[config.mk]
export PLATFORM = asap7
export DESIGN_NAME = imem_boot_loader
export DESIGN_NICKNAME = d
export VERILOG_FILES = /design/src/rtl/imem_boot_loader_pkg.sv /design/src/rtl/imem_boot_byte_pack.sv /design/src/rtl/imem_boot_loader.sv
export SDC_FILE = /design/constraint.sdc
export NUM_CORES = 1
export LEC_CHECK = 0
export BUFFER_PORTS_ARGS = -buffer_cell BUFx4_ASAP7_75t_R
export CORE_MARGIN = 2
export CORE_UTILIZATION = 35
export CORNER = TC
export CTS_BUF_LIST = BUFx4_ASAP7_75t_R
export DETAILED_ROUTE_END_ITERATION = 8
export GPL_TIMING_DRIVEN = 0
export PLACE_DENSITY = 0.67
export SETUP_SLACK_MARGIN = 2.0
export SYNTH_ARGS = -nofsm -noshare
export SYNTH_HDL_FRONTEND = slang
export SYNTH_SLANG_ARGS = --single-unit
export TNS_END_PERCENT = 100
[constraint.sdc]
# times in ps, capacitances in fF
create_clock -name clk -period 385 [get_ports clk]
set_input_delay 115.5 -clock clk [delete_from_list [all_inputs] [get_ports clk]]
set_output_delay 115.5 -clock clk [all_outputs]
set_load 0.5 [all_outputs]
[src/rtl/imem_boot_loader_pkg.sv]
// ---------------------------------------------------------------------------
// imem_boot_loader_pkg
// Shared definitions for the instruction-memory boot loader: loader FSM
// state encoding, CPU instruction opcode constants and the default
// instruction-memory geometry.
// ---------------------------------------------------------------------------
package imem_boot_loader_pkg;

    // Loader FSM states. CSUM_HI/CSUM_LO are only reachable when the
    // checksum trailer (IMEM_BOOT_CSUM_EN) is compiled in.
    typedef enum logic [3:0] {
        IDLE    = 4'd0,
        LEN_HI  = 4'd1,
        LEN_LO  = 4'd2,
        DAT_HI  = 4'd3,
        DAT_LO  = 4'd4,
        WRITE   = 4'd5,
        CSUM_HI = 4'd6,
        CSUM_LO = 4'd7,
        RUN     = 4'd8,
        ERROR   = 4'd9
    } state_t;

    // Top two bits of the CPU's 16-bit instruction word.
    localparam logic [1:0] RTYPE  = 2'b00;
    localparam logic [1:0] MOVI   = 2'b01;
    localparam logic [1:0] JUMP   = 2'b10;
    localparam logic [1:0] BRANCH = 2'b11;

    localparam int IMEM_DEPTH = 256;
    localparam int IMEM_AW    = 8;

endpackage

[src/rtl/imem_boot_byte_pack.sv]
// ---------------------------------------------------------------------------
// imem_boot_byte_pack
// Joins the HI/LO byte pair of a 16-bit stream field (length, instruction
// word or checksum). The HI byte is held in a register; the full word is
// presented combinationally while the LO byte is on the bus, so the caller
// captures the whole field on the same edge that accepts the LO byte.
//
// Ports:
//   clk      in   system clock
//   hi_en    in   capture data_in as the high byte on this edge
//   data_in  in   8-bit host byte
//   word     out  {held high byte, data_in}
// ---------------------------------------------------------------------------
module imem_boot_byte_pack (
    input  logic        clk,
    input  logic        hi_en,
    input  logic [7:0]  data_in,
    output logic [15:0] word
);

    logic [7:0] hi_q;

    // Datapath register: no reset needed, always written before it is used.
    always_ff @(posedge clk) begin
        if (hi_en) begin
            hi_q <= data_in;
        end
    end

    assign word = {hi_q, data_in};

endmodule

[src/rtl/imem_boot_loader.sv]
// ---------------------------------------------------------------------------
// imem_boot_loader
// Loads a program from a byte-wide host stream into the instruction memory
// write port, holding the CPU out of execution while loading. Frame:
// LEN_HI, LEN_LO, then N words as HI/LO byte pairs, optionally followed by
// a 16-bit modulo-2^16 checksum of the words.
//
// Optional feature macro: IMEM_BOOT_CSUM_EN (checksum trailer).
//
// Ports:
//   clk, rst_n       clock, asynchronous active-low reset
//   load_req_i       one-cycle pulse: start (or restart) a load session
//   s_valid_i/s_data_i/s_ready_o   byte stream handshake
//   wr_en_o/wr_addr_o/wr_data_o    instruction memory write port
//   cpu_run_o        CPU may fetch/execute
//   busy_o           load session in progress
//   err_o            sticky error, cleared by load_req_i
//   words_loaded_o   words written in the current or last session
// ---------------------------------------------------------------------------
module imem_boot_loader
    import imem_boot_loader_pkg::*;
#(
    parameter int DEPTH   = IMEM_DEPTH,
    parameter int AW      = IMEM_AW,
    parameter int MAX_LEN = DEPTH
) (
    input  logic          clk,
    input  logic          rst_n,
    input  logic          load_req_i,
    input  logic          s_valid_i,
    input  logic [7:0]    s_data_i,
    output logic          s_ready_o,
    output logic          wr_en_o,
    output logic [AW-1:0] wr_addr_o,
    output logic [15:0]   wr_data_o,
    output logic          cpu_run_o,
    output logic          busy_o,
    output logic          err_o,
    output logic [AW:0]   words_loaded_o
);

    if (DEPTH != (1 << AW)) begin : g_bad_geometry
        $error("imem_boot_loader: DEPTH must equal 2**AW");
    end

`ifdef IMEM_BOOT_CSUM_EN
    localparam state_t END_ST = CSUM_HI;
`else
    localparam state_t END_ST = RUN;
`endif

    state_t      state_q, state_nxt;
    logic        acc;
    logic        hi_en, lo_en;
    logic [15:0] pack_word;
    logic [15:0] len_q;
    logic        last_word;

    assign acc   = s_valid_i && s_ready_o;
    assign hi_en = acc && (state_q == LEN_HI || state_q == DAT_HI || state_q == CSUM_HI);
    assign lo_en = acc && (state_q == LEN_LO || state_q == DAT_LO || state_q == CSUM_LO);

    // words_loaded_o doubles as the write index: both restart together.
    assign last_word = (({{(31-AW){1'b0}}, words_loaded_o} + 32'd1) == {16'd0, len_q});

    imem_boot_byte_pack u_pack (
        .clk     (clk),
        .hi_en   (hi_en),
        .data_in (s_data_i),
        .word    (pack_word)
    );

`ifdef IMEM_BOOT_CSUM_EN
    logic [15:0] csum_q;

    always_ff @(posedge clk) begin
        if (load_req_i) begin
            csum_q <= 16'd0;
        end else if (state_q == DAT_LO && lo_en) begin
            csum_q <= csum_q + pack_word;
        end
    end
`endif

    always_ff @(posedge clk) begin
        if (state_q == LEN_LO && lo_en) begin
            len_q <= pack_word;
        end
    end

    // ---- next-state logic ----
    always_comb begin
        state_nxt = state_q;
        case (state_q)
            IDLE:   state_nxt = IDLE;
            LEN_HI: if (acc) state_nxt = LEN_LO;
            LEN_LO: begin
                if (lo_en) begin
                    if (pack_word == 16'd0) begin
                        state_nxt = END_ST;
                    end else if ({16'd0, pack_word} > 32'(MAX_LEN)) begin
                        state_nxt = ERROR;
                    end else begin
                        state_nxt = DAT_HI;
                    end
                end
            end
            DAT_HI: if (acc) state_nxt = DAT_LO;
            DAT_LO: if (acc) state_nxt = WRITE;
            WRITE:  state_nxt = last_word ? END_ST : DAT_HI;
`ifdef IMEM_BOOT_CSUM_EN
            CSUM_HI: if (acc) state_nxt = CSUM_LO;
            CSUM_LO: begin
                if (lo_en) begin
                    state_nxt = (pack_word == csum_q) ? RUN : ERROR;
                end
            end
`endif
            RUN:    state_nxt = RUN;
            ERROR:  state_nxt = ERROR;
            default: state_nxt = IDLE;
        endcase
        // A new request overrides everything, including a session in flight.
        if (load_req_i) begin
            state_nxt = LEN_HI;
        end
    end

    // ---- state and registered outputs (decoded from next state) ----
    always_ff @(posedge clk or negedge rst_n) begin
        if (!rst_n) begin
            state_q        <= IDLE;
            s_ready_o      <= 1'b0;
            wr_en_o        <= 1'b0;
            wr_addr_o      <= '0;
            wr_data_o      <= 16'd0;
            cpu_run_o      <= 1'b0;
            busy_o         <= 1'b0;
            err_o          <= 1'b0;
            words_loaded_o <= '0;
        end else begin
            state_q   <= state_nxt;
            s_ready_o <= (state_nxt == LEN_HI) || (state_nxt == LEN_LO) ||
                         (state_nxt == DAT_HI) || (state_nxt == DAT_LO) ||
                         (state_nxt == CSUM_HI) || (state_nxt == CSUM_LO);
            wr_en_o   <= (state_nxt == WRITE);
            cpu_run_o <= (state_nxt == RUN);
            busy_o    <= !((state_nxt == IDLE) || (state_nxt == RUN) || (state_nxt == ERROR));
            // ERROR is only left through load_req_i, so this is sticky.
            err_o     <= (state_nxt == ERROR);
            if (state_nxt == WRITE) begin
                wr_addr_o <= words_loaded_o[AW-1:0];
                wr_data_o <= pack_word;
            end
            if (load_req_i) begin
                words_loaded_o <= '0;
            end else if (state_q == WRITE) begin
                words_loaded_o <= words_loaded_o + 1'b1;
            end
        end
    end

endmodule

[asap7_excerpts/config.mk]
# Excerpt of asap7/config.mk
# The design's config.mk overrides what is set with ?=.
export DONT_USE_CELLS          = *x1p*_ASAP7* *xp*_ASAP7*
export DONT_USE_CELLS          += SDF* ICG*
export MIN_ROUTING_LAYER       ?= M2
export MIN_CLK_ROUTING_LAYER   ?= M4
export MAX_ROUTING_LAYER       ?= M7
[asap7_excerpts/tech.lef]
# Excerpt of asap7/lef/asap7_tech_1x_201209.lef
LAYER M2
  TYPE ROUTING ;
  DIRECTION HORIZONTAL ;
  WIDTH 0.018 ;
  PITCH 0.045 0.036 ;
END M2
LAYER M3
  TYPE ROUTING ;
  DIRECTION VERTICAL ;
  PITCH 0.036 ;
  WIDTH 0.018 ;
END M3
LAYER M4
  TYPE ROUTING ;
  DIRECTION HORIZONTAL ;
  PITCH 0.048 ;
  WIDTH 0.024 ;
END M4
LAYER M5
  TYPE ROUTING ;
  DIRECTION VERTICAL ;
  PITCH 0.048 ;
  WIDTH 0.024 ;
END M5
LAYER M6
  TYPE ROUTING ;
  DIRECTION HORIZONTAL ;
  PITCH 0.064 ;
  WIDTH 0.032 ;
END M6
LAYER M7
  TYPE ROUTING ;
  DIRECTION VERTICAL ;
  PITCH 0.064 ;
  WIDTH 0.032 ;
  TYPE ROUTING ;
  DIRECTION VERTICAL ;
END M7
# Excerpt of asap7/lef/asap7sc7p5t_28_R_1x_220121a.lef
SITE asap7sc7p5t
  CLASS CORE ;
  SIZE 0.054 BY 0.270 ;
END asap7sc7p5t
[asap7_excerpts/setRC.tcl]
# Excerpt of asap7/setRC.tcl
# kohm/um and fF/um, for estimates until the routed wires are extracted.
set_layer_rc -layer M2 -resistance 4.62311E-02 -capacitance 1.84542E-01
set_layer_rc -layer M3 -resistance 3.63251E-02 -capacitance 1.53955E-01
set_layer_rc -layer M4 -resistance 2.03083E-02 -capacitance 1.89434E-01
set_layer_rc -layer M5 -resistance 1.93005E-02 -capacitance 1.71593E-01
set_layer_rc -layer M6 -resistance 1.18619E-02 -capacitance 1.76146E-01
set_layer_rc -layer M7 -resistance 1.25311E-02 -capacitance 1.47030E-01
set_wire_rc -signal -resistance 3.23151E-02 -capacitance 1.73323E-01
set_wire_rc -clock -resistance 5.13971E-02 -capacitance 1.44549E-01
[asap7_excerpts/cells.lib]
/* An excerpt, not the whole library; the values are those that the flow read. It holds, for a
   selection of cell families, the type with the most instances after synthesis. It also covers part
   of the worst setup path after synthesis. Some of that path's arcs have their delay table, with
   only the index points near the path's slews and loads. Where several tables fit an arc's edges,
   the slowest sets its delay; tables that set no delay on this path are left out. The other tables
   are samples, cut to their first index points. All files have the units and conditions of the
   first. Everything else is left out. */
/* asap7/lib/NLDM/asap7sc7p5t_INVBUF_RVT_TT_nldm_220122.lib.gz */
library (asap7sc7p5t_INVBUF_RVT_TT_nldm_211120) {
  delay_model : table_lookup;
  capacitive_load_unit (1,ff);
  leakage_power_unit : "1pW";
  time_unit : "1ps";
  voltage_unit : "1V";
  nom_temperature : 25;
  nom_voltage : 0.7;
  operating_conditions (PVT_0P7V_25C) {
    process : 1;
    temperature : 25;
    voltage : 0.7;
  }
  lu_table_template (delay_template_7x7_x1) {
    variable_1 : input_net_transition;
    variable_2 : total_output_net_capacitance;
  }
  cell (BUFx6f_ASAP7_75t_R) {
    area : 0.1458;
    pin (Y) {
      direction : output;
      function : "A";
      timing () {
        related_pin : "A";
        timing_sense : positive_unate;
        timing_type : combinational;
        cell_fall (delay_template_7x7_x1) {
          index_1 ("20, 40, 80");
          index_2 ("5.76, 11.52, 23.04");
          values ( \
            "23.4789, 27.2467, 33.9522", \
            "29.6023, 33.501, 40.2615", \
            "38.1133, 42.1747, 49.1103" \
          );
        }
      }
    }
    pin (A) {
      direction : input;
      capacitance : 1.20287;
    }
  }
  cell (INVx1_ASAP7_75t_R) {
    area : 0.04374;
    leakage_power () {
      value : 51.1588;
    }
    pin (Y) {
      direction : output;
      function : "!A";
    }
    pin (A) {
      direction : input;
      capacitance : 0.619928;
    }
  }
}
/* asap7/lib/NLDM/asap7sc7p5t_OA_RVT_TT_nldm_211120.lib.gz */
library (asap7sc7p5t_OA_RVT_TT_nldm_211120) {
  lu_table_template (delay_template_7x7_x1) {
    variable_1 : input_net_transition;
    variable_2 : total_output_net_capacitance;
  }
  power_lut_template (power_template_7x7_x1) {
    variable_1 : input_transition_time;
    variable_2 : total_output_net_capacitance;
  }
  cell (OA21x2_ASAP7_75t_R) {
    area : 0.10206;
    leakage_power () {
      value : 177.822;
    }
    pin (Y) {
      direction : output;
      function : "(A1 * B) + (A2 * B)";
      timing () {
        related_pin : "A2";
        timing_sense : positive_unate;
        timing_type : combinational;
        cell_fall (delay_template_7x7_x1) {
          index_1 ("10, 20, 40");
          index_2 ("1.44, 2.88, 5.76");
          values ( \
            "25.1128, 28.5773, 34.3032", \
            "28.2634, 31.7266, 37.4671", \
            "34.282, 37.7652, 43.53" \
          );
        }
      }
      internal_power () {
        related_pin : "B";
        when : "(!A1 * A2)";
        rise_power (power_template_7x7_x1) {
          index_1 ("5, 10, 20");
          index_2 ("1.44, 2.88");
          values ( \
            "0.171632, 0.179926", \
            "0.167973, 0.176017", \
            "0.163838, 0.167562" \
          );
        }
      }
    }
    pin (A1) {
      direction : input;
      capacitance : 0.554684;
    }
    pin (A2) {
      direction : input;
      capacitance : 0.584891;
    }
    pin (B) {
      direction : input;
      capacitance : 0.572654;
    }
  }
  cell (OA31x2_ASAP7_75t_R) {
    area : 0.2187;
    pin (Y) {
      direction : output;
      function : "(A1 * B1) + (A2 * B1) + (A3 * B1)";
      timing () {
        related_pin : "B1";
        timing_sense : positive_unate;
        timing_type : combinational;
        when : "(A1 * !A2 * !A3)";
        cell_fall (delay_template_7x7_x1) {
          index_1 ("10, 20, 40");
          index_2 ("2.88, 5.76");
          values ( \
            "32.2877, 38.7167", \
            "36.0596, 42.4927", \
            "43.4521, 49.8757" \
          );
        }
      }
    }
    pin (A1) {
      direction : input;
      capacitance : 0.881756;
    }
    pin (A2) {
      direction : input;
      capacitance : 0.886317;
    }
    pin (A3) {
      direction : input;
      capacitance : 1.06364;
    }
    pin (B1) {
      direction : input;
      capacitance : 0.5018;
    }
  }
  cell (OAI21x1_ASAP7_75t_R) {
    area : 0.11664;
    pin (Y) {
      direction : output;
      function : "(!A1 * !A2) + (!B)";
      timing () {
        related_pin : "B";
        timing_sense : negative_unate;
        timing_type : combinational;
        when : "(!A1 * A2)";
        cell_rise (delay_template_7x7_x1) {
          index_1 ("5, 10, 20");
          index_2 ("0.72, 1.44");
          values ( \
            "5.88369, 7.38164", \
            "7.60253, 9.22537", \
            "10.0604, 12.2765" \
          );
        }
      }
    }
    pin (A1) {
      direction : input;
      capacitance : 1.1124;
    }
    pin (A2) {
      direction : input;
      capacitance : 0.952497;
    }
    pin (B) {
      direction : input;
      capacitance : 1.25069;
    }
  }
}
/* asap7/lib/NLDM/asap7sc7p5t_SEQ_RVT_TT_nldm_220123.lib */
library (asap7sc7p5t_SEQ_RVT_TT_nldm_220123) {
  power_lut_template (passive_power_template_7x1) {
    variable_1 : input_transition_time;
  }
  cell (DFFASRHQNx1_ASAP7_75t_R) {
    area : 0.37908;
    leakage_power () {
      value : 288.555;
    }
    pin (QN) {
      direction : output;
      function : "IQN";
    }
    pin (CLK) {
      direction : input;
      capacitance : 0.462899;
      internal_power () {
        when : "(!D * !RESETN * !SETN * !QN)";
        rise_power (passive_power_template_7x1) {
          index_1 ("5, 10");
          values ( \
            "0.267014, 0.264108" \
          );
        }
      }
    }
    pin (D) {
      direction : input;
      capacitance : 0.561679;
    }
    pin (RESETN) {
      direction : input;
      capacitance : 0.73979;
    }
    pin (SETN) {
      direction : input;
      capacitance : 1.07945;
    }
    ff (IQN,IQNN) {
      clear : "!SETN";
      clocked_on : "CLK";
      next_state : "!D";
      preset : "!RESETN";
    }
  }
}
/* asap7/lib/NLDM/asap7sc7p5t_SIMPLE_RVT_TT_nldm_211120.lib.gz */
library (asap7sc7p5t_SIMPLE_RVT_TT_nldm_211120) {
  lu_table_template (delay_template_7x7_x1) {
    variable_1 : input_net_transition;
    variable_2 : total_output_net_capacitance;
  }
  cell (OR3x1_ASAP7_75t_R) {
    area : 0.08748;
    pin (Y) {
      direction : output;
      function : "(A) + (B) + (C)";
      timing () {
        related_pin : "B";
        timing_sense : positive_unate;
        timing_type : combinational;
        cell_fall (delay_template_7x7_x1) {
          index_1 ("5, 10, 20, 40, 80");
          index_2 ("0.72, 1.44, 2.88");
          values ( \
            "27.4302, 31.0292, 36.947", \
            "28.5706, 32.1562, 38.094", \
            "30.9661, 34.5532, 40.4876", \
            "35.4464, 39.0772, 45.0603", \
            "42.1911, 46.0072, 52.2006" \
          );
        }
      }
    }
    pin (A) {
      direction : input;
      capacitance : 0.591509;
    }
    pin (B) {
      direction : input;
      capacitance : 0.553062;
    }
    pin (C) {
      direction : input;
      capacitance : 0.553348;
    }
  }
  cell (OR4x1_ASAP7_75t_R) {
    area : 0.10206;
    pin (Y) {
      direction : output;
      function : "(A) + (B) + (C) + (D)";
      timing () {
        related_pin : "D";
        timing_sense : positive_unate;
        timing_type : combinational;
        cell_fall (delay_template_7x7_x1) {
          index_1 ("5, 10, 20");
          index_2 ("0.72, 1.44, 2.88, 5.76");
          values ( \
            "36.674, 40.7448, 47.3437, 58.3922", \
            "37.6846, 41.7428, 48.3407, 59.393", \
            "39.549, 43.6281, 50.2253, 61.2706" \
          );
        }
      }
    }
    pin (A) {
      direction : input;
      capacitance : 0.596175;
    }
    pin (B) {
      direction : input;
      capacitance : 0.551855;
    }
    pin (C) {
      direction : input;
      capacitance : 0.547777;
    }
    pin (D) {
      direction : input;
      capacitance : 0.567232;
    }
  }
}
-- Use of the excerpt's cells after synthesis
- cells by type (cell ; number ; area (µm²)):
    INVx1 ; 55 ; 2.406
    DFFASRHQNx1 ; 42 ; 15.921
    OA21x2 ; 36 ; 3.674
    OR3x1 ; 16 ; 1.400
    OAI21x1 ; 7 ; 0.816
    OR4x1 ; 6 ; 0.612
    BUFx6f ; 4 ; 0.583
    OA31x2 ; 1 ; 0.219
    other types (25) ; 179 ; 22.293
    all cells ; 346 ; 47.924

-- Worst setup path after synthesis, arc by arc
OpenSTA, ideal clock, no wires.
- path kind: input-to-reg
- arrival at the input port: 115.5 ps
- arc by arc (cell ; pins ; edge in and out ; input transition (ps) ; output load (fF) ; arc delay (ps)):
    OR4x1 ; D -> Y ; fall -> fall ; 0.0 ; 2.20 ; 43.2
    OR3x1 ; B -> Y ; fall -> fall ; 24.3 ; 0.58 ; 31.2
    OA21x2 ; A2 -> Y ; fall -> fall ; 11.2 ; 1.12 ; 24.7
    OR4x1 ; D -> Y ; fall -> fall ; 10.3 ; 0.49 ; 36.5
    OA31x2 ; B1 -> Y ; fall -> fall ; 12.4 ; 4.50 ; 36.8
    BUFx6f ; A -> Y ; fall -> fall ; 23.5 ; 7.02 ; 25.4
    OR3x1 ; B -> Y ; fall -> fall ; 12.9 ; 1.25 ; 31.9
    OAI21x1 ; B -> Y ; fall -> rise ; 15.6 ; 0.56 ; 8.5
- arrival: 353.8 ps
- data required time: 359.3 ps
- setup slack: 5.5 ps

==> tab_implementation.tex <==
\begin{tabular}{lr}
\hline
Metric & Value \\
\hline
\multicolumn{2}{l}{\textbf{Run status}} \\
\quad Result of the run & finished, final reports clean \\
\multicolumn{2}{l}{\textbf{Synthesis}} \\
\quad Number of warnings reported in the yosys synthesis log & 1 \\
\quad Number of distinct library cells after synthesis & 33 \\
\quad Register bit count reported by yosys & 66 \\
\quad Synth area leaders & DFFASRHQNx1 (33\%), DFFHQNx1 (15\%), OA21x2 (7.7\%), AO21x1 (6.0\%), NAND2x1 (5.8\%) \\
\quad Summed instance area of the synthesized netlist & about 48 um2 \\
\quad Fraction of synthesized cell area taken by the top area cell type & 0.3322 \\
\quad Leading register cell type out of synthesis & DFFASRHQNx1 \\
\quad Proportion of register bits with asynchronous set or reset after synthesis & 0.6364 \\
\quad Cell taking the most area after synthesis & DFFASRHQNx1 \\
\quad Syn\_area\_per\_cell & between 0.1 and 0.15 um2 \\
\quad Synthesized instance count & roughly 350 \\
\quad Seq/Total Area, Yosys & 0.4782 \\
\multicolumn{2}{l}{\textbf{Routing}} \\
\quad Length of routed M4 wiring & about 100 um \\
\quad Wire length on M3 & 454 um \\
\quad Detailed-route wire length & a little over 1000 um \\
\quad Count of antenna-violating nets left after detailed routing & 0 \\
\quad Total number of vias & around 3400 \\
\quad Detailed-route DRC error count & 0 \\
\quad First-iteration detailed-routing DRC count & 43 \\
\quad Per-cell routed wire length & about 1.9 um \\
\quad First-pass iteration count of the detailed router & 3 \\
\quad Post-DR vias/cell & $\sim$6.2 \\
\quad Total routed wire length on the M2 layer & 435 um \\
\multicolumn{2}{l}{\textbf{Clock network}} \\
\quad TritonCTS Buffers & 9 \\
\quad Num Clock Sinks & between 60 and 70 \\
\quad Clock-pin slew reported for the worst setup and hold paths after clock tree synthesis & between 20 and 25 ps \\
\quad Total of hold buffers inserted after clock tree synthesis & 0 \\
\quad TritonCTS clock tree & done \\
\quad Maximum clock insertion buffer count & 2 \\
\quad Clock tree root driver cell & BUFx4 \\
\quad Number of levels the H-tree was split into & 3 \\
\quad Clock latency on the worst-skew pair & 63 ps \\
\multicolumn{2}{l}{\textbf{Timing}} \\
\quad Max\_slew headroom & 0.6192 \\
\quad Number of endpoints with negative hold slack in the final report & 0 \\
\quad Min cycle time layout & $\sim$380 ps \\
\quad Final-report max-slew violation count & 0 \\
\quad Final worst clock skew & 4.231 ps \\
\quad Pin slew with the least headroom to its limit & 121.9 ps \\
\quad Period utilization & 0.9868 \\
\quad RSZ-0062 raised after global routing & true \\
\quad Maximum clock frequency & around 2.6 GHz \\
\quad Number of endpoints failing setup at the final stage & 0 \\
\multicolumn{2}{l}{\textbf{Critical path}} \\
\quad CP startpoint kind & flop \\
\quad Max Fanout on Critical Path & 6 \\
\quad Critical Path AT & 426 ps \\
\quad Minimum setup slack among reg-to-reg paths & approximately 5.1 ps \\
\quad Kind of critical path & flop to flop \\
\quad Crit end category & flop \\
\quad Data required time at the worst endpoint & $\sim$430 ps \\
\multicolumn{2}{l}{\textbf{Final layout}} \\
\quad Reg area & $\sim$23 um2 \\
\quad Share of layout cells above drive strength 1 & 0.3578 \\
\quad Cell area after layout & roughly 60 um2 \\
\quad \# nets final & $\sim$470 \\
\quad Area occupied by multi-input gates & 20.88 um2 \\
\quad Ant. Diodes & 0 \\
\quad Area grow syn2layout & 24.77\% \\
\quad Layout fillers & slightly below 700 \\
\multicolumn{2}{l}{\textbf{Pwr}} \\
\quad Relative contribution of sequential cells to total power & 0.432 \\
\quad Final Power & approximately 780 uW \\
\quad Leakage power & 48.05 nW \\
\quad Ratio of total power to cell area & roughly 13000 nW/um2 \\
\quad Largest voltage drop on the vdd net & roughly 3.4 mV \\
\quad Relative contribution of combinational cells to total power & 0.407 \\
\quad Internal power & 547.2 uW \\
\quad Part of the power in the clock network & 0.161 \\
\quad Switching share of power & 0.2969 \\
\quad Net Sw Power & around 230 uW \\
\multicolumn{2}{l}{\textbf{Global routing}} \\
\quad Maximum number of pins on one net before global-route repair & 43 \\
\quad Total global-route track usage & 0.05172 \\
\quad Number of global-route vias before repair & between 3000 and 4000 \\
\quad First-pass GRT wire length & between 1500 and 2000 um \\
\quad Global-route congestion overflow total & 0 \\
\multicolumn{2}{l}{\textbf{Die}} \\
\quad Starting utilization of the core area & 0.3640 \\
\quad Number of top-level design ports & 50 \\
\quad X dimension of the die & between 15 and 20 um \\
\quad CORE AREA & around 130 um2 \\
\quad Chip Height & approximately 16 um \\
\quad Die area & 246.5 um2 \\
\quad Row count & 42 \\
\multicolumn{2}{l}{\textbf{Job}} \\
\quad Max\_cap viols & 0 \\
\multicolumn{2}{l}{\textbf{Placed design}} \\
\quad Sum of net half-perimeters after detailed placement & 746.5 um \\
\quad Global placement routability congestion & approximately 0.54 \\
\quad DP Area & around 57 um2 \\
\quad Count of input and output buffers & 49 \\
\multicolumn{2}{l}{\textbf{Min path}} \\
\quad Type of the tightest min-delay check & input pin to async pin \\
\hline
\end{tabular}
## through the flow
step	cells	setup TNS, ps	utilization	setup WS [ps]	hold WS [ps]
global placement	520	-953.1	0.4342	-41.82	65.16
detailed placement	520	-1040	0.4342	-44.03	65.33
floorplan	387	0	-	5.455	63.46
finish	548	0	0.4542	5.075	61.94
global route	548	-21.56	0.4542	-2.319	63.92
CTS	549	-95.85	0.4546	-5.762	65.43
## critical path, cell delays in order (launching register included)
cell         delay, ps
DFFASRHQNx1         66
OR4x1               48
BUFx6f              23
OR3x1               28
AO22x1              25
OR5x1               50
OA31x2              39
NAND2x2             31
BUFx4f              29
OA21x2              21
## routing by layer
| metal | vias up | GRT usage | part of all wire |
|---|---|---|---|
| M7 | - | 0 | 0 |
| M6 | 0 | 0 | 0 |
| M5 | 0 | 0.01784 | 0.029 |
| M4 | 36 | 0.02415 | 0.098 |
| M3 | 164 | 0.09320 | 0.44 |
| M2 | 1906 | 0.1188 | 0.43 |
| M1 | 1318 | - | - |
## kinds of logic after synthesis
family,after synthesis,synth area share
other,1,0.0009127
AO/OA/AOI/OAI,89,0.1911
buffers and inverters,73,0.08518
flip-flops,66,0.4782
XOR/XNOR,16,0.05354
AND/OR/NAND/NOR,101,0.1911
## cell usage in the layout, fill, tap and decap left out, drive strengths merged, types with 2 or more instances in the layout
master,n
AOI22,2
TIEHI,42
AND2,4
NAND2,33
OR4,6
XNOR2,11
OR2,6
AND5,3
XOR2,5
AO21,35
INV,60
NOR2,10
OAI21,7
OA211,3
OR3,16
DFFASRHQN,42
OA21,36
AND4,4
DFFHQN,24
AND3,18
BUF,90
## power by group through the flow
| stage | Sequential [mW] | Clock (mW) | Combinational (mW) |
|---|---|---|---|
| 5_1_grt | 0.340 | 0.134 | 0.336 |
| 6_report | 0.336 | 0.126 | 0.317 |
| 3_5_place_dp | 0.343 | 0 | 0.317 |
| 4_1_cts | 0.337 | 0.127 | 0.321 |
| 3_3_place_gp | 0.343 | 0 | 0.314 |
| 2_1_floorplan | 0.337 | 0 | 0.223 |
## layout make-up
class	instances	share of cell area
multi-input cells	206	0.3492
inverters	55	0.04048
repair buffers	62	0.1051
clock buffers	11	0.01878
plain buffers	17	0.02634
tie cells	42	0.03072
clock inverters	5	0.005121
well taps	84	0.04097
flip-flops and latches	66	0.3833
## worst paths after layout
kind / to / cells past startpoint / start
max in group asynchronous: wr_data_o[5] / 1 / rst_n
min: wr_addr_o[5] / 1 / rst_n
min reg2reg: len_q[15] / 2 / len_q[15]
min in group clk: len_q[15] / 2 / len_q[15]
max reg2reg: wr_addr_o[6] / 9 / words_loaded_o[1]
max: wr_addr_o[6] / 9 / words_loaded_o[1]
## synthesized netlist by cell type, types with 7 or more instances
| cell type | instances |
|---|---|
| AND3x1 | 18 |
| NOR2x1 | 10 |
| INVx1 | 55 |
| XNOR2x2 | 11 |
| NAND2x1 | 32 |
| OR3x1 | 16 |
| OA21x2 | 36 |
| BUFx2 | 11 |
| DFFASRHQNx1 | 42 |
| DFFHQNx1 | 24 |
| AO21x1 | 33 |
| OAI21x1 | 7 |
## what timing repair did
item | CTS | global route
setup buffers | 11 | 0
setup endpoints to repair | 27 | 27
pin swaps | 7 | 5
resized for setup | 5 | 3
gates cloned | 2 | 0
## state kept, by name, summed over array words and instances, names as in the netlist
signal / cells
wr_en_o: 1
wr_data_o: 16
err_o: 1
busy_o: 1
s_ready_o: 1
len_q: 16
cpu_run_o: 1
wr_addr_o: 8
u_pack.hi_q: 8
words_loaded_o: 9
state_q: 4
Power figures use the tool's default switching activity.
